<file path="config.mk">
export PLATFORM = ihp-sg13g2
export DESIGN_NAME = polar_encoder_pipe
export DESIGN_NICKNAME = d
export VERILOG_FILES = /design/src/rtl/polar_encoder_pipe_pkg.sv /design/src/rtl/polar_butterfly_stage.sv /design/src/rtl/polar_encoder_pipe.sv
export SDC_FILE = /design/constraint.sdc
export NUM_CORES = 1
export LEC_CHECK = 0
export ABC_AREA = 1
export BUFFER_PORTS_ARGS = -buffer_cell sg13g2_buf_4
export CAP_MARGIN = 30
export CELL_PAD_IN_SITES_DETAIL_PLACEMENT = 1
export CELL_PAD_IN_SITES_GLOBAL_PLACEMENT = 1
export CORE_ASPECT_RATIO = 1.25
export CORE_MARGIN = 24
export CORE_UTILIZATION = 44
export DETAILED_ROUTE_END_ITERATION = 12
export HOLD_SLACK_MARGIN = 0.03
export PLACE_DENSITY = 0.88
export SLEW_MARGIN = 25
export SYNTH_ARGS = -nofsm -noshare
export SYNTH_HDL_FRONTEND = slang
export SYNTH_SLANG_ARGS = --single-unit
</file>
<file path="constraint.sdc">
create_clock -name clk -period 1.8 [get_ports clk]
set_input_delay 0.09 -clock clk [delete_from_list [all_inputs] [get_ports clk]]
set_output_delay 0.09 -clock clk [all_outputs]
set_load 0.05 [all_outputs]
</file>
<file path="src/rtl/polar_encoder_pipe_pkg.sv">
// Shared constants and mask helpers for the pipelined polar encoder.
// A frozen mask is indexed [0:N-1] with position 0 as the leftmost bit of
// its literal. Widened into a mask_t, position j therefore sits at bit N-1-j.
package polar_encoder_pipe_pkg;

  localparam int MAX_N_LOG2 = 10;
  localparam int MAX_N      = 1 << MAX_N_LOG2;

  // Default code: N = 8, four information bits on positions 3, 5, 6 and 7.
  localparam int              DEF_N_LOG2      = 3;
  localparam int              DEF_N           = 1 << DEF_N_LOG2;
  localparam int              MESSAGE_LENGTH  = 4;
  localparam logic [0:DEF_N-1] DEF_FROZEN_MASK = 8'b1110_1000;

  typedef logic [MAX_N-1:0] mask_t;

  // True when position j of an n-bit mask is frozen.
  function automatic bit is_frozen(input mask_t mask, input int n, input int j);
    return mask[MAX_N_LOG2'(n - 1 - j)];
  endfunction

  // Number of information positions strictly below j.
  // For an information position this is the info bit index it receives.
  function automatic int zeros_before(input mask_t mask, input int n, input int j);
    int cnt = 0;
    for (int i = 0; i < j; i++) begin
      if (!is_frozen(mask, n, i)) cnt++;
    end
    return cnt;
  endfunction

  // Total number of information positions in an n-bit mask.
  function automatic int count_info(input mask_t mask, input int n);
    return zeros_before(mask, n, n);
  endfunction

endpackage

</file>
<file path="src/rtl/polar_butterfly_stage.sv">
// One registered butterfly level of the polar transform.
// At distance D = 2^(STAGE-1) each pair (j, j+D) with bit D of j clear
// becomes (u[j] ^ u[j+D], u[j+D]). Natural order, no bit reversal.
module polar_butterfly_stage #(
  parameter int N     = 8,
  parameter int STAGE = 1
) (
  input  logic         clk,
  input  logic         rst,
  input  logic         en,
  input  logic         src_valid,
  input  logic [0:N-1] src,
  output logic         valid,
  output logic [0:N-1] data
);

  localparam int D = 1 << (STAGE - 1);

  logic [0:N-1] mixed;

  // j | D stays inside 0..N-1 because N is a power of two above D.
  for (genvar j = 0; j < N; j++) begin : g_bfly
    if ((j & D) == 0) begin : g_upper
      assign mixed[j] = src[j] ^ src[j | D];
    end else begin : g_lower
      assign mixed[j] = src[j];
    end
  end

  // Load the butterfly result when the pipeline advances, otherwise hold.
  always_ff @(posedge clk) begin
    // NOTE: non-blocking assignments so every stage samples its predecessor's pre-edge value.
    if (rst) begin
      valid <= 1'b0;
      // NOTE: data registers are reset as well so encoded_o reads 0 after reset, not X.
      data  <= '0;
    end else if (en) begin
      valid <= src_valid;
      data  <= mixed;
    end
  end

endmodule

</file>
<file path="src/rtl/polar_encoder_pipe.sv">
// Pipelined polar encoder: maps K information bits onto the non-frozen
// positions of u, then computes x = u * F^(xn) over N_LOG2 registered
// butterfly levels. The whole pipeline advances together whenever the output
// register is empty or being drained, so bubbles are carried, not squeezed.
module polar_encoder_pipe
  import polar_encoder_pipe_pkg::*;
#(
  parameter int                        N_LOG2      = DEF_N_LOG2,
  parameter int                        K           = MESSAGE_LENGTH,
  parameter logic [0:(1<<N_LOG2)-1]    FROZEN_MASK = DEF_FROZEN_MASK,
  parameter int                        CNT_W       = 16
) (
  input  logic                     clk,
  input  logic                     rst,
  input  logic                     info_valid_i,
  output logic                     info_ready_o,
  input  logic [0:K-1]             info_i,
  output logic                     enc_valid_o,
  input  logic                     enc_ready_i,
  output logic [0:(1<<N_LOG2)-1]   encoded_o,
  output logic [CNT_W-1:0]         frame_cnt_o
);

  localparam int    N      = 1 << N_LOG2;
  localparam mask_t MASK_V = mask_t'(FROZEN_MASK);

  // Illegal parameter sets are rejected at elaboration.
  if (N_LOG2 < 1 || N_LOG2 > MAX_N_LOG2) begin : g_bad_n_log2
    $error("polar_encoder_pipe: N_LOG2 must be in 1..10");
  end
  if (K < 1 || K > N || count_info(MASK_V, N) != K) begin : g_bad_k
    $error("polar_encoder_pipe: FROZEN_MASK must contain exactly K zeros, 1 <= K <= N");
  end

  logic                    adv;
  logic [0:N-1]            mapped;
  logic                    s0_valid;
  logic [0:N-1]            s0_data;
  logic [N_LOG2:0]         chain_valid;
  logic [N_LOG2:0][0:N-1]  chain_data;

  assign adv          = !enc_valid_o || enc_ready_i;
  assign info_ready_o = adv;

  // Frozen positions are tied to 0; the k-th information position gets info_i[k].
  for (genvar j = 0; j < N; j++) begin : g_map
    if (is_frozen(MASK_V, N, j)) begin : g_frozen
      assign mapped[j] = 1'b0;
    end else begin : g_info
      assign mapped[j] = info_i[zeros_before(MASK_V, N, j)];
    end
  end

  // Stage 0 captures the mapped vector u; its valid follows info_valid_i.
  always_ff @(posedge clk) begin
    if (rst) begin
      s0_valid <= 1'b0;
      s0_data  <= '0;
    end else if (adv) begin
      s0_valid <= info_valid_i;
      s0_data  <= mapped;
    end
  end

  assign chain_valid[0] = s0_valid;
  assign chain_data[0]  = s0_data;

  for (genvar s = 1; s <= N_LOG2; s++) begin : g_stage
    polar_butterfly_stage #(
      .N     (N),
      .STAGE (s)
    ) u_stage (
      .clk       (clk),
      .rst       (rst),
      .en        (adv),
      .src_valid (chain_valid[s-1]),
      .src       (chain_data[s-1]),
      .valid     (chain_valid[s]),
      .data      (chain_data[s])
    );
  end

  assign enc_valid_o = chain_valid[N_LOG2];
  assign encoded_o   = chain_data[N_LOG2];

  // Count delivered frames; wraps naturally at 2^CNT_W.
  always_ff @(posedge clk) begin
    if (rst) begin
      frame_cnt_o <= '0;
    end else if (enc_valid_o && enc_ready_i) begin
      frame_cnt_o <= frame_cnt_o + 1'b1;
    end
  end

endmodule

</file>
==> impl_metrics.env, run 1 <==
export IMPL_maxCapViolCount=0
export IMPL_rsz0062_at_grt="false"
export IMPL_wl_mm=5.953
export IMPL_die_w_um=125.6
export IMPL_crit_required_ns=1.90
export IMPL_regArea_um2=2009
export IMPL_final_nets=280
export IMPL_critPathLaunch="g_stage[3].u_stage.valid"
export IMPL_period_needed_ns=1.559
export IMPL_r2r_end="frame_cnt_o[15]"
export IMPL_reg2reg_setup_slack_ns=0.24
export IMPL_cp_max_fo=4
export IMPL_place_hpwl_mm=4.709
export IMPL_synth_avg_cell_area_um2=17.17
export IMPL_leakagePower_nw=186.2
export IMPL_placed_cells=261
export IMPL_vias=1423
export IMPL_cts_root_buf="buf_4"
export IMPL_synthToLayoutAreaGrowth_pct=27.22
export IMPL_rows=25
export IMPL_reg2regPathDepth=9
export IMPL_end_kind="register"
export IMPL_multiInputGateArea_um2=1043
export IMPL_synth_cell_types=18
export IMPL_hold_worst_slack_ns=0.06898
export IMPL_worst_pin_slew_ns=0.2515
export IMPL_nFillCells=497
export IMPL_grt_busiest_layer="Metal2"
export IMPL_use_metal4_pct=0
export IMPL_max_freq_mhz=641.3
export IMPL_setup_viol=0
export IMPL_clk_path_buf_depth=2
export IMPL_ys_seq_area_share_pct=60.62
export IMPL_taps=0
export IMPL_cts_tree="done"
export IMPL_startpoint_type="register"
export IMPL_skew_ns=0.006612
export IMPL_antenna_found_initial=0
export IMPL_metal2_usage_pct=13.44
export IMPL_gp_congestion=0.4988
export IMPL_cts_sinks=41
export IMPL_dr_pass1_iters=4
export IMPL_power_density_nw_per_um2=425.8
export IMPL_final_cell_mix="buf_4 (42), dfrbpq_1 (41), tiehi (41)"
export IMPL_crit_arrival_ns=1.66
export IMPL_relSlewSlack_pct=89.97
export IMPL_ant_nets=0
export IMPL_h_tree_depth=3
export IMPL_wl_per_cell_um=21.49
export IMPL_cts_resized_gates=0
export IMPL_gr_usage_all_layers_pct=4.889
export IMPL_worstSetupEndpoint="frame_cnt_o[15]"
export IMPL_synthCells=193
export IMPL_syn_area_um2=3313
export IMPL_finalCritPeriodShare_pct=86.63
export IMPL_grt_pass1_wl_mm=9.655
export IMPL_final_hold_viol_count=0
export IMPL_die_area_um2=18220
export IMPL_ys_warn_count=1
export IMPL_tns_ns=0
export IMPL_status="finished, final reports clean"
export IMPL_post_cts_setup_buffers=0
export IMPL_synth_seq_cells=41
export IMPL_criticalPathCategory="register to register"
export IMPL_layout_commonest_cell="buf_4"
export IMPL_antenna_cells=0
export IMPL_die_h_um=145.0
export IMPL_clock_latency_ns=0.22
export IMPL_ctsHoldBuffers=0
export IMPL_grt_max_degree=9
export IMPL_drc=0
export IMPL_io_pins=34
export IMPL_power_w=0.001795
export IMPL_r2r_start="g_stage[3].u_stage.valid"
export IMPL_viasPerCell=5.137
export IMPL_stdcell_count=277
export IMPL_drv_fanout=0
export IMPL_hold_path_class="primary input to register"
export IMPL_drive_above_1_share_pct=19.13
export IMPL_clk_pin_slew_worst_paths_ns=0.04
export IMPL_grt_remaining_overflow=0
export IMPL_drtIter0Drc=92
export IMPL_maxSlewViolCount=0
export IMPL_use_metal3_pct=6.853
export IMPL_start_util_pct=45.37
export IMPL_port_buffers=33
export IMPL_coreArea_um2=7303
export IMPL_grt_pass1_vias=1476
export IMPL_cts_buffers=9
export IMPL_peakVddDrop_v=0.005243
## logic make-up after synthesis
kind of cell | count (synthesis) | share of synthesized area (%)
buf+inv | 41 | 7.667
other cells | 1 | 0.2191
simple gates | 52 | 14.46
flops | 41 | 60.62
compound gates | 51 | 13.96
xor+xnor | 7 | 3.067
## layout make-up
type	instances	area share, %
Inverter	24	3.099
Clock buffer	9	3.099
Sequential cell	41	47.65
Clock inverter	7	0.9040
Timing Repair Buffer	45	13.43
Multi-Input combinational cell	110	24.75
Tie cell	41	7.060
## cells in the mapped netlist
cell type / count / area, um^2
nor2_1: 14 / 101.6
nand2b_2: 1 / 14.52
xnor2_1: 7 / 101.6
nor3_1: 14 / 127.0
tiehi: 1 / 7.258
inv_1: 24 / 130.6
nor2b_2: 2 / 25.40
a21oi_1: 26 / 235.9
nand2_2: 3 / 32.66
nand2_1: 6 / 43.55
nor3_2: 2 / 32.66
nand3_1: 1 / 9.072
nor2b_1: 3 / 27.22
dfrbpq_1: 41 / 2009
o21ai_1: 25 / 226.8
nor2_2: 3 / 32.66
buf_1: 17 / 123.4
nand4_1: 3 / 32.66
## critical path: stages (launching register included)
cell	delay (ns)
dfrbpq_1	0.22
nand2_2	0.07
nor2_2	0.09
nand4_1	0.18
nor3_2	0.16
nand4_1	0.26
nor3_2	0.17
nand3_1	0.15
nand2b_2	0.05
nor2b_2	0.09
## flip-flops by register name, indices dropped and copies added (netlist names)
name and count:
g_stage.u_stage.valid 3, g_stage.u_stage.data 17, s0_data 4, s0_valid 1, frame_cnt_o 16
## where the power goes
group	switching, W	total, W	internal (W)
combinational	0.0000658	0.000104	0.0000382
sequential	0.0000157	0.00129	0.00127
clock	0.000209	0.000404	0.000195
total	0.000290	0.00179	0.00150
## stage by stage
stage	area, um^2	utilization [%]	setup slack [ns]
3_3_place_gp	4046	55.40	0.3295
5_1_grt	4215	57.71	0.03092
3_5_place_dp	4046	55.40	0.2610
4_1_cts	4215	57.71	0.2197
6_report	4215	57.71	0.2407
2_1_floorplan	3603	-	0.2781
## metal layers
metal	up-vias	wire [um]
Metal1	777	-
Metal2	624	3369
Metal3	22	2443
Metal4	0	141
Metal5	-	0
## worst min path at each step
| stage | end | startpoint | cells after the start |
|---|---|---|---|
| 6_report | s0_valid | info_valid_i | 3 |
| 5_1_grt | s0_valid | info_valid_i | 3 |
| 3_3_place_gp | s0_data[3] | s0_data[3] | 2 |
| 4_1_cts | s0_data[7] | info_i[3] | 3 |
| 3_5_place_dp | g_stage[3].u_stage.data[5] | g_stage[3].u_stage.data[5] | 2 |
| 2_1_floorplan | frame_cnt_o[0] | enc_ready_i | 2 |
No activity file was read; power rests on OpenSTA's default activity.
==> run 2, diff against run 1 <==
--- a/config.mk
+++ b/config.mk
@@ -11,12 +11,14 @@
 export CELL_PAD_IN_SITES_DETAIL_PLACEMENT = 1
 export CELL_PAD_IN_SITES_GLOBAL_PLACEMENT = 1
 export CORE_ASPECT_RATIO = 1.25
-export CORE_MARGIN = 24
-export CORE_UTILIZATION = 44
+export CORE_MARGIN = 35
+export CORE_UTILIZATION = 47
 export DETAILED_ROUTE_END_ITERATION = 12
+export GPL_TIMING_DRIVEN = 0
 export HOLD_SLACK_MARGIN = 0.03
-export PLACE_DENSITY = 0.88
+export PLACE_DENSITY = 0.89
 export SLEW_MARGIN = 25
 export SYNTH_ARGS = -nofsm -noshare
 export SYNTH_HDL_FRONTEND = slang
+export SYNTH_HIERARCHICAL = 1
 export SYNTH_SLANG_ARGS = --single-unit
==> run 2 against run 1 <==
Against the previous run: routed wire length is 29% higher; combinational power rose by 43%; non-clock buffer count grew 8; register-to-register slack barely moved; critical path depth stayed put; sequential share of layout area fell by 2.2 points; clock skew is 0.0031 ns lower; sequential power rose by 18%.
==> impl_metrics.env, run 2 <==
export IMPL_drc=0
export IMPL_ys_flop_type="dfrbpq_1"
export IMPL_synth_compound_area_share_pct=14.32
export IMPL_cp_num_buf_inv=7
export IMPL_die_w_um=153.7
export IMPL_clk_pin_slew_worst_paths_ns=0.05
export IMPL_antenna_found_initial=0
export IMPL_ctsHoldBuffers=0
export IMPL_synth_simple_area_share_pct=11.45
export IMPL_synth_xor_area_share_pct=4.229
export IMPL_fin_area_um2=5171
export IMPL_antenna_cells=0
export IMPL_gr_usage_all_layers_pct=4.013
export IMPL_dr_pass1_iters=4
export IMPL_worst_pin_slew_ns=0.2279
export IMPL_peakVddDrop_v=0.004427
export IMPL_ys_warn_count=6
export IMPL_finalCritPeriodShare_pct=87.29
export IMPL_cts_buffers=9
export IMPL_final_hold_viol_count=0
export IMPL_synth_avg_cell_area_um2=17.99
export IMPL_holdPathEnd="s0_data[6]"
export IMPL_relSlewSlack_pct=90.91
export IMPL_synthCells=229
export IMPL_start_util_pct=50.18
export IMPL_end_kind="register"
export IMPL_wl_mm=7.707
export IMPL_final_cell_mix="dfrbpq_1 (48), tiehi (48), buf_4 (42)"
export IMPL_vias=1675
export IMPL_io_pins=34
export IMPL_rsz0062_at_grt="false"
export IMPL_drtIter0Drc=107
export IMPL_taps=0
export IMPL_place_hpwl_mm=6.114
export IMPL_maxSlewViolCount=0
export IMPL_status="finished, final reports clean"
export IMPL_cp_common_cell="buf_1"
export IMPL_r2r_start="g_stage[3].u_stage/valid"
export IMPL_reg_top3="g_stage.u_stage/data (24), frame_cnt_o (16), s0_data (4)"
export IMPL_hold_path_class="primary input to register"
export IMPL_cp_max_fo=8
export IMPL_critical_path_top_delay_family="buffers and inverters"
export IMPL_die_area_um2=26850
export IMPL_maxCapViolCount=0
export IMPL_synth_cell_types=20
export IMPL_grt_pass1_vias=1757
export IMPL_cts_root_buf="buf_4"
export IMPL_coreArea_um2=8208
export IMPL_reg2regPathDepth=9
export IMPL_synth_top_cell_area_share_pct=57.09
export IMPL_die_h_um=174.7
export IMPL_regMostFlops="g_stage.u_stage/data"
export IMPL_clk_path_buf_depth=2
export IMPL_setup_viol=0
export IMPL_holdPathStages=3
export IMPL_cts_tree="done"
export IMPL_grt_remaining_overflow=0
export IMPL_power_density_nw_per_um2=402.8
export IMPL_wl_per_cell_um=23.28
export IMPL_path_cells="nor2b_1 -> buf_1 -> buf_2 -> inv_4 -> buf_16 -> buf_1 -> buf_16 -> buf_1 -> a21oi_1"
export IMPL_ys_seq_area_share_pct=57.09
export IMPL_critical_path_slowest_cell="dfrbpq_1"
export IMPL_max_freq_mhz=636.4
export IMPL_synth_area_leader_cell="dfrbpq_1"
export IMPL_postPlaceCellArea_um2=5033
export IMPL_synth_area_mux_share_pct=0
export IMPL_netlist_top_cells_area="dfrbpq_1 (57%), o21ai_1 (7.3%), a21oi_1 (7.0%)"
export IMPL_r2r_end="g_stage[2].u_stage/data[4]"
export IMPL_post_cts_setup_buffers=0
export IMPL_rows=26
export IMPL_max_stage_delay_ns=0.23
export IMPL_drv_fanout=0
export IMPL_synthToLayoutAreaGrowth_pct=25.55
export IMPL_criticalPathCategory="register to register"
export IMPL_min_from="info_i[2]"
export IMPL_ant_nets=0
export IMPL_synth_seq_cells=48
export IMPL_startpoint_type="register"
export IMPL_largest_register_ffs=24
export IMPL_leakagePower_nw=182.3
export IMPL_skew_ns=0.003476
export IMPL_crit_arrival_ns=1.67
export IMPL_grt_max_degree=9
export IMPL_final_nets=341
export IMPL_h_tree_depth=3
export IMPL_drive_above_1_share_pct=17.82
export IMPL_viasPerCell=5.060
export IMPL_syn_area_um2=4119
export IMPL_synthTopCellsByCount="dfrbpq_1 (48), inv_1 (33), o21ai_1 (33)"
export IMPL_period_needed_ns=1.571
export IMPL_clock_latency_ns=0.23
export IMPL_synth_most_common_cell="dfrbpq_1"
export IMPL_crit_cells=9
export IMPL_synth_comb_area_leader="compound AO/OA/AOI/OAI gates"
export IMPL_grt_pass1_wl_mm=11.88
export IMPL_crit_required_ns=1.90
export IMPL_port_buffers=33
export IMPL_gp_congestion=0.4820
export IMPL_cts_sinks=48
export IMPL_hold_worst_slack_ns=0.06316
export IMPL_reg2reg_setup_slack_ns=0.23
-- run 2: how the worst max path moves through the flow --
stage / from / to / slack, ns
finish: g_stage[3].u_stage/valid / g_stage[2].u_stage/data[4] / 0.23
global placement: frame_cnt_o[0] / frame_cnt_o[15] / 0.37
detailed placement: g_stage[3].u_stage/valid / g_stage[2].u_stage/data[4] / -0.01
CTS: g_stage[3].u_stage/valid / g_stage[2].u_stage/data[4] / 0.06
global route: g_stage[3].u_stage/valid / g_stage[1].u_stage/data[4] / 0.08
floorplan: g_stage[3].u_stage/valid / g_stage[3].u_stage/data[0] / 0.35
-- run 2: cell type report --
| cell class | instances | area [um^2] |
|---|---|---|
| fill | 561 | 3037 |
| sequential | 48 | 2351 |
| multi-input combinational | 131 | 1236 |
| timing repair buffer | 45 | 567.9 |
| tie | 53 | 384.7 |
| buffer | 8 | 286.7 |
| inverter | 37 | 214.1 |
| clock buffer | 9 | 130.6 |
-- run 2: repair_timing --
action | CTS | global route
pin swaps | 0 | 0
setup endpoints to repair | 20 | 24
gates resized for setup | 1 | 2
-- run 2: cell families after synthesis --
kind of cell | count (synthesis)
and+or+nand+nor | 54
other | 5
xor gates and xnor gates | 12
AOI/OAI and AO/OA | 65
buffers and inverters | 45
DFF | 48
-- run 2: layer usage --
| layer | track usage (%) | wire length [um] | vias up |
|---|---|---|---|
| Metal1 | - | - | 933 |
| Metal4 | 0 | 49 | 0 |
| Metal2 | 11.43 | 4798 | 730 |
| Metal3 | 5.260 | 2859 | 12 |
| Metal5 | 0 | 0 | - |
-- run 2: worst register-to-register path: stages, from the launching register on --
cell and delay [ns]:
dfrbpq_1 0.23, nor2b_1 0.20, buf_1 0.14, buf_2 0.15
inv_4 0.09, buf_16 0.09, buf_1 0.17, buf_16 0.13
buf_1 0.14, a21oi_1 0.10
-- run 2: where the power goes --
group / switching [W] / internal, W / total, W
registers: 0.0000231 / 0.00150 / 0.00152
clock network: 0.000227 / 0.000184 / 0.000411
logic: 0.0000881 / 0.0000613 / 0.000149
-- run 2: stage by stage --
step	setup TNS [ns]	util, %	worst slack [ns]	total power (W)	cells
floorplan	0	-	0.3465	0.001634	277
global placement	0	60.26	0.3697	0.001677	310
detailed placement	-0.02519	61.32	-0.01133	0.001689	322
CTS	0	62.93	0.06253	0.002101	331
global route	0	63.00	0.08423	0.002152	331
finish	0	63.00	0.2287	0.002083	331
==> run 3, diff against run 2 <==
--- a/config.mk
+++ b/config.mk
@@ -12,11 +12,11 @@
 export CELL_PAD_IN_SITES_GLOBAL_PLACEMENT = 1
 export CORE_ASPECT_RATIO = 1.25
 export CORE_MARGIN = 35
-export CORE_UTILIZATION = 47
+export CORE_UTILIZATION = 50
 export DETAILED_ROUTE_END_ITERATION = 12
 export GPL_TIMING_DRIVEN = 0
 export HOLD_SLACK_MARGIN = 0.03
-export PLACE_DENSITY = 0.89
+export PLACE_DENSITY = 0.94
 export SLEW_MARGIN = 25
 export SYNTH_ARGS = -nofsm -noshare
 export SYNTH_HDL_FRONTEND = slang
==> constraint.sdc (replaced) <==
create_clock -name clk -period 1.95 [get_ports clk]
set_input_delay 0.0975 -clock clk [delete_from_list [all_inputs] [get_ports clk]]
set_output_delay 0.0975 -clock clk [all_outputs]
set_load 0.05 [all_outputs]
==> run 3 against run 2 <==
Against the previous run: via count grew 3.0%; design area shrank 0.11%; first-iteration DRC count shrank 2.8%; global-route usage grew 0.59 points; worst hold slack gained 0.012 ns; setup slack lost 0.030 ns; clock skew grew 0.0016 ns; sequential share of layout area is essentially flat; critical path type unchanged; largest power group unchanged; highest routed layer unchanged.
==> impl_metrics.env, run 3 (synthesis gave the netlist of run 2 again) <==
export IMPL_final_hold_viol_count=0
export IMPL_setup_viol=0
export IMPL_peakVddDrop_v=0.002381
export IMPL_cts_tree="done"
export IMPL_die_w_um=151.2
export IMPL_critical_path_slowest_cell="dfrbpq_1"
export IMPL_grt_pass1_vias=1836
export IMPL_skew_ns=0.005104
export IMPL_max_freq_mhz=570.9
export IMPL_cp_num_buf_inv=7
export IMPL_holdPathStages=3
export IMPL_start_util_pct=51.66
export IMPL_period_needed_ns=1.752
export IMPL_dr_pass1_iters=4
export IMPL_rows=26
export IMPL_power_density_nw_per_um2=372.1
export IMPL_path_cells="nor2b_1 -> buf_1 -> buf_1 -> inv_2 -> buf_16 -> buf_1 -> buf_16 -> buf_1 -> a21oi_1"
export IMPL_hold_path_class="primary input to register"
export IMPL_taps=0
export IMPL_cts_root_buf="buf_4"
export IMPL_relSlewSlack_pct=91.02
export IMPL_cts_buffers=9
export IMPL_r2r_end="g_stage[1].u_stage/data[2]"
export IMPL_maxSlewViolCount=0
export IMPL_vias=1725
export IMPL_wl_per_cell_um=24.43
export IMPL_cts_sinks=48
export IMPL_ctsHoldBuffers=0
export IMPL_ant_nets=0
export IMPL_cp_max_fo=8
export IMPL_clk_path_buf_depth=2
export IMPL_clock_latency_ns=0.23
export IMPL_r2r_start="g_stage[3].u_stage/valid"
export IMPL_crit_arrival_ns=1.86
export IMPL_grt_max_degree=9
export IMPL_reg_top3="g_stage.u_stage/data (24), frame_cnt_o (16), s0_data (4)"
export IMPL_startpoint_type="register"
export IMPL_min_from="info_i[1]"
export IMPL_finalCritPeriodShare_pct=89.83
export IMPL_final_nets=341
export IMPL_grt_pass1_wl_mm=12.78
export IMPL_post_cts_setup_buffers=0
export IMPL_end_kind="register"
export IMPL_rsz0062_at_grt="false"
export IMPL_reg2reg_setup_slack_ns=0.20
export IMPL_coreArea_um2=7972
export IMPL_reg2regPathDepth=9
export IMPL_largest_register_ffs=24
export IMPL_max_stage_delay_ns=0.24
export IMPL_die_area_um2=25920
export IMPL_gr_usage_all_layers_pct=4.599
export IMPL_worst_pin_slew_ns=0.2252
export IMPL_place_hpwl_mm=6.479
export IMPL_drive_above_1_share_pct=17.52
export IMPL_grt_remaining_overflow=0
export IMPL_drc=0
export IMPL_drv_fanout=0
export IMPL_final_util_pct=64.79
export IMPL_crit_required_ns=2.06
export IMPL_drtIter0Drc=104
export IMPL_io_pins=34
export IMPL_holdPathEnd="s0_data[5]"
export IMPL_gp_congestion=0.4889
export IMPL_viasPerCell=5.211
export IMPL_status="finished, final reports clean"
export IMPL_leakagePower_nw=165.1
export IMPL_cp_common_cell="buf_1"
export IMPL_synthToLayoutAreaGrowth_pct=25.42
export IMPL_h_tree_depth=3
export IMPL_maxCapViolCount=0
export IMPL_port_buffers=33
export IMPL_criticalPathCategory="register to register"
export IMPL_tns_ns=0
export IMPL_die_h_um=171.5
export IMPL_critical_path_top_delay_family="buffers and inverters"
export IMPL_antenna_found_initial=0
export IMPL_wl_mm=8.086
export IMPL_regMostFlops="g_stage.u_stage/data"
export IMPL_clk_pin_slew_worst_paths_ns=0.04
export IMPL_final_cell_mix="dfrbpq_1 (48), tiehi (48), buf_4 (42)"
export IMPL_antenna_cells=0
run 3: changes by cell type in the layout (fill, tap and decap cells not counted):
cell	delta
inv_4	-1
buf_1	+1
buf_2	-1
inv_2	+1
run 3: per-layer routing:
layer	track usage [%]	routed length [um]	vias to the layer above
Metal1	-	-	934
Metal2	13.23	5129	773
Metal3	5.932	2847	18
Metal4	0	109	0
Metal5	0	0	-
run 3: repair_timing:
item	in CTS	in global routing
endpoints found under the hold margin	0	0
endpoints found under the setup margin	0	22
resized for setup	0	1
run 3: worst max-delay path by stage:
stage                                             to  cells past startpoint  slack [ns]                      from
after floorplan           g_stage[3].u_stage/data[0]                      7        0.50  g_stage[3].u_stage/valid
after global placement               frame_cnt_o[13]                      9        0.52            frame_cnt_o[0]
after detailed placement  g_stage[1].u_stage/data[2]                      9        0.12  g_stage[3].u_stage/valid
after CTS                 g_stage[2].u_stage/data[5]                      9         0.1  g_stage[3].u_stage/valid
after global routing      g_stage[3].u_stage/data[1]                      9        0.03  g_stage[3].u_stage/valid
final                     g_stage[1].u_stage/data[2]                      9        0.20  g_stage[3].u_stage/valid
run 3: worst min-delay path, cell delays in order:
cell and delay, ns:
buf_4 0.06, o21ai_1 0.09, a21oi_1 0.03
run 3: cell type report:
type                            count  area, um^2
Timing Repair Buffer               45       566.1
Buffer                              8       286.7
Sequential cell                    48        2351
Multi-Input combinational cell    131        1236
Inverter                           37       210.5
Fill cell                         544        2807
Tie cell                           53       384.7
Clock buffer                        9       130.6
run 3: metrics by stage:
stage	total power (W)	instance area, um^2	worst slack, ns	std cells	hold WS, ns
finish	0.001922	5166	0.1983	331	0.07513
detailed placement	0.001559	5033	0.1180	322	0.2923
global placement	0.001548	4946	0.5244	310	0.2763
global route	0.001989	5166	0.03357	331	0.05084
CTS	0.001936	5164	0.09677	331	0.06229
floorplan	0.001508	4467	0.4965	277	0.1562
run 3: report_power, final:
group          total (W)  switching (W)  internal [W]
Clock           0.000376       0.000207      0.000170
Combinational   0.000141      0.0000840     0.0000565
Sequential       0.00141      0.0000214       0.00138
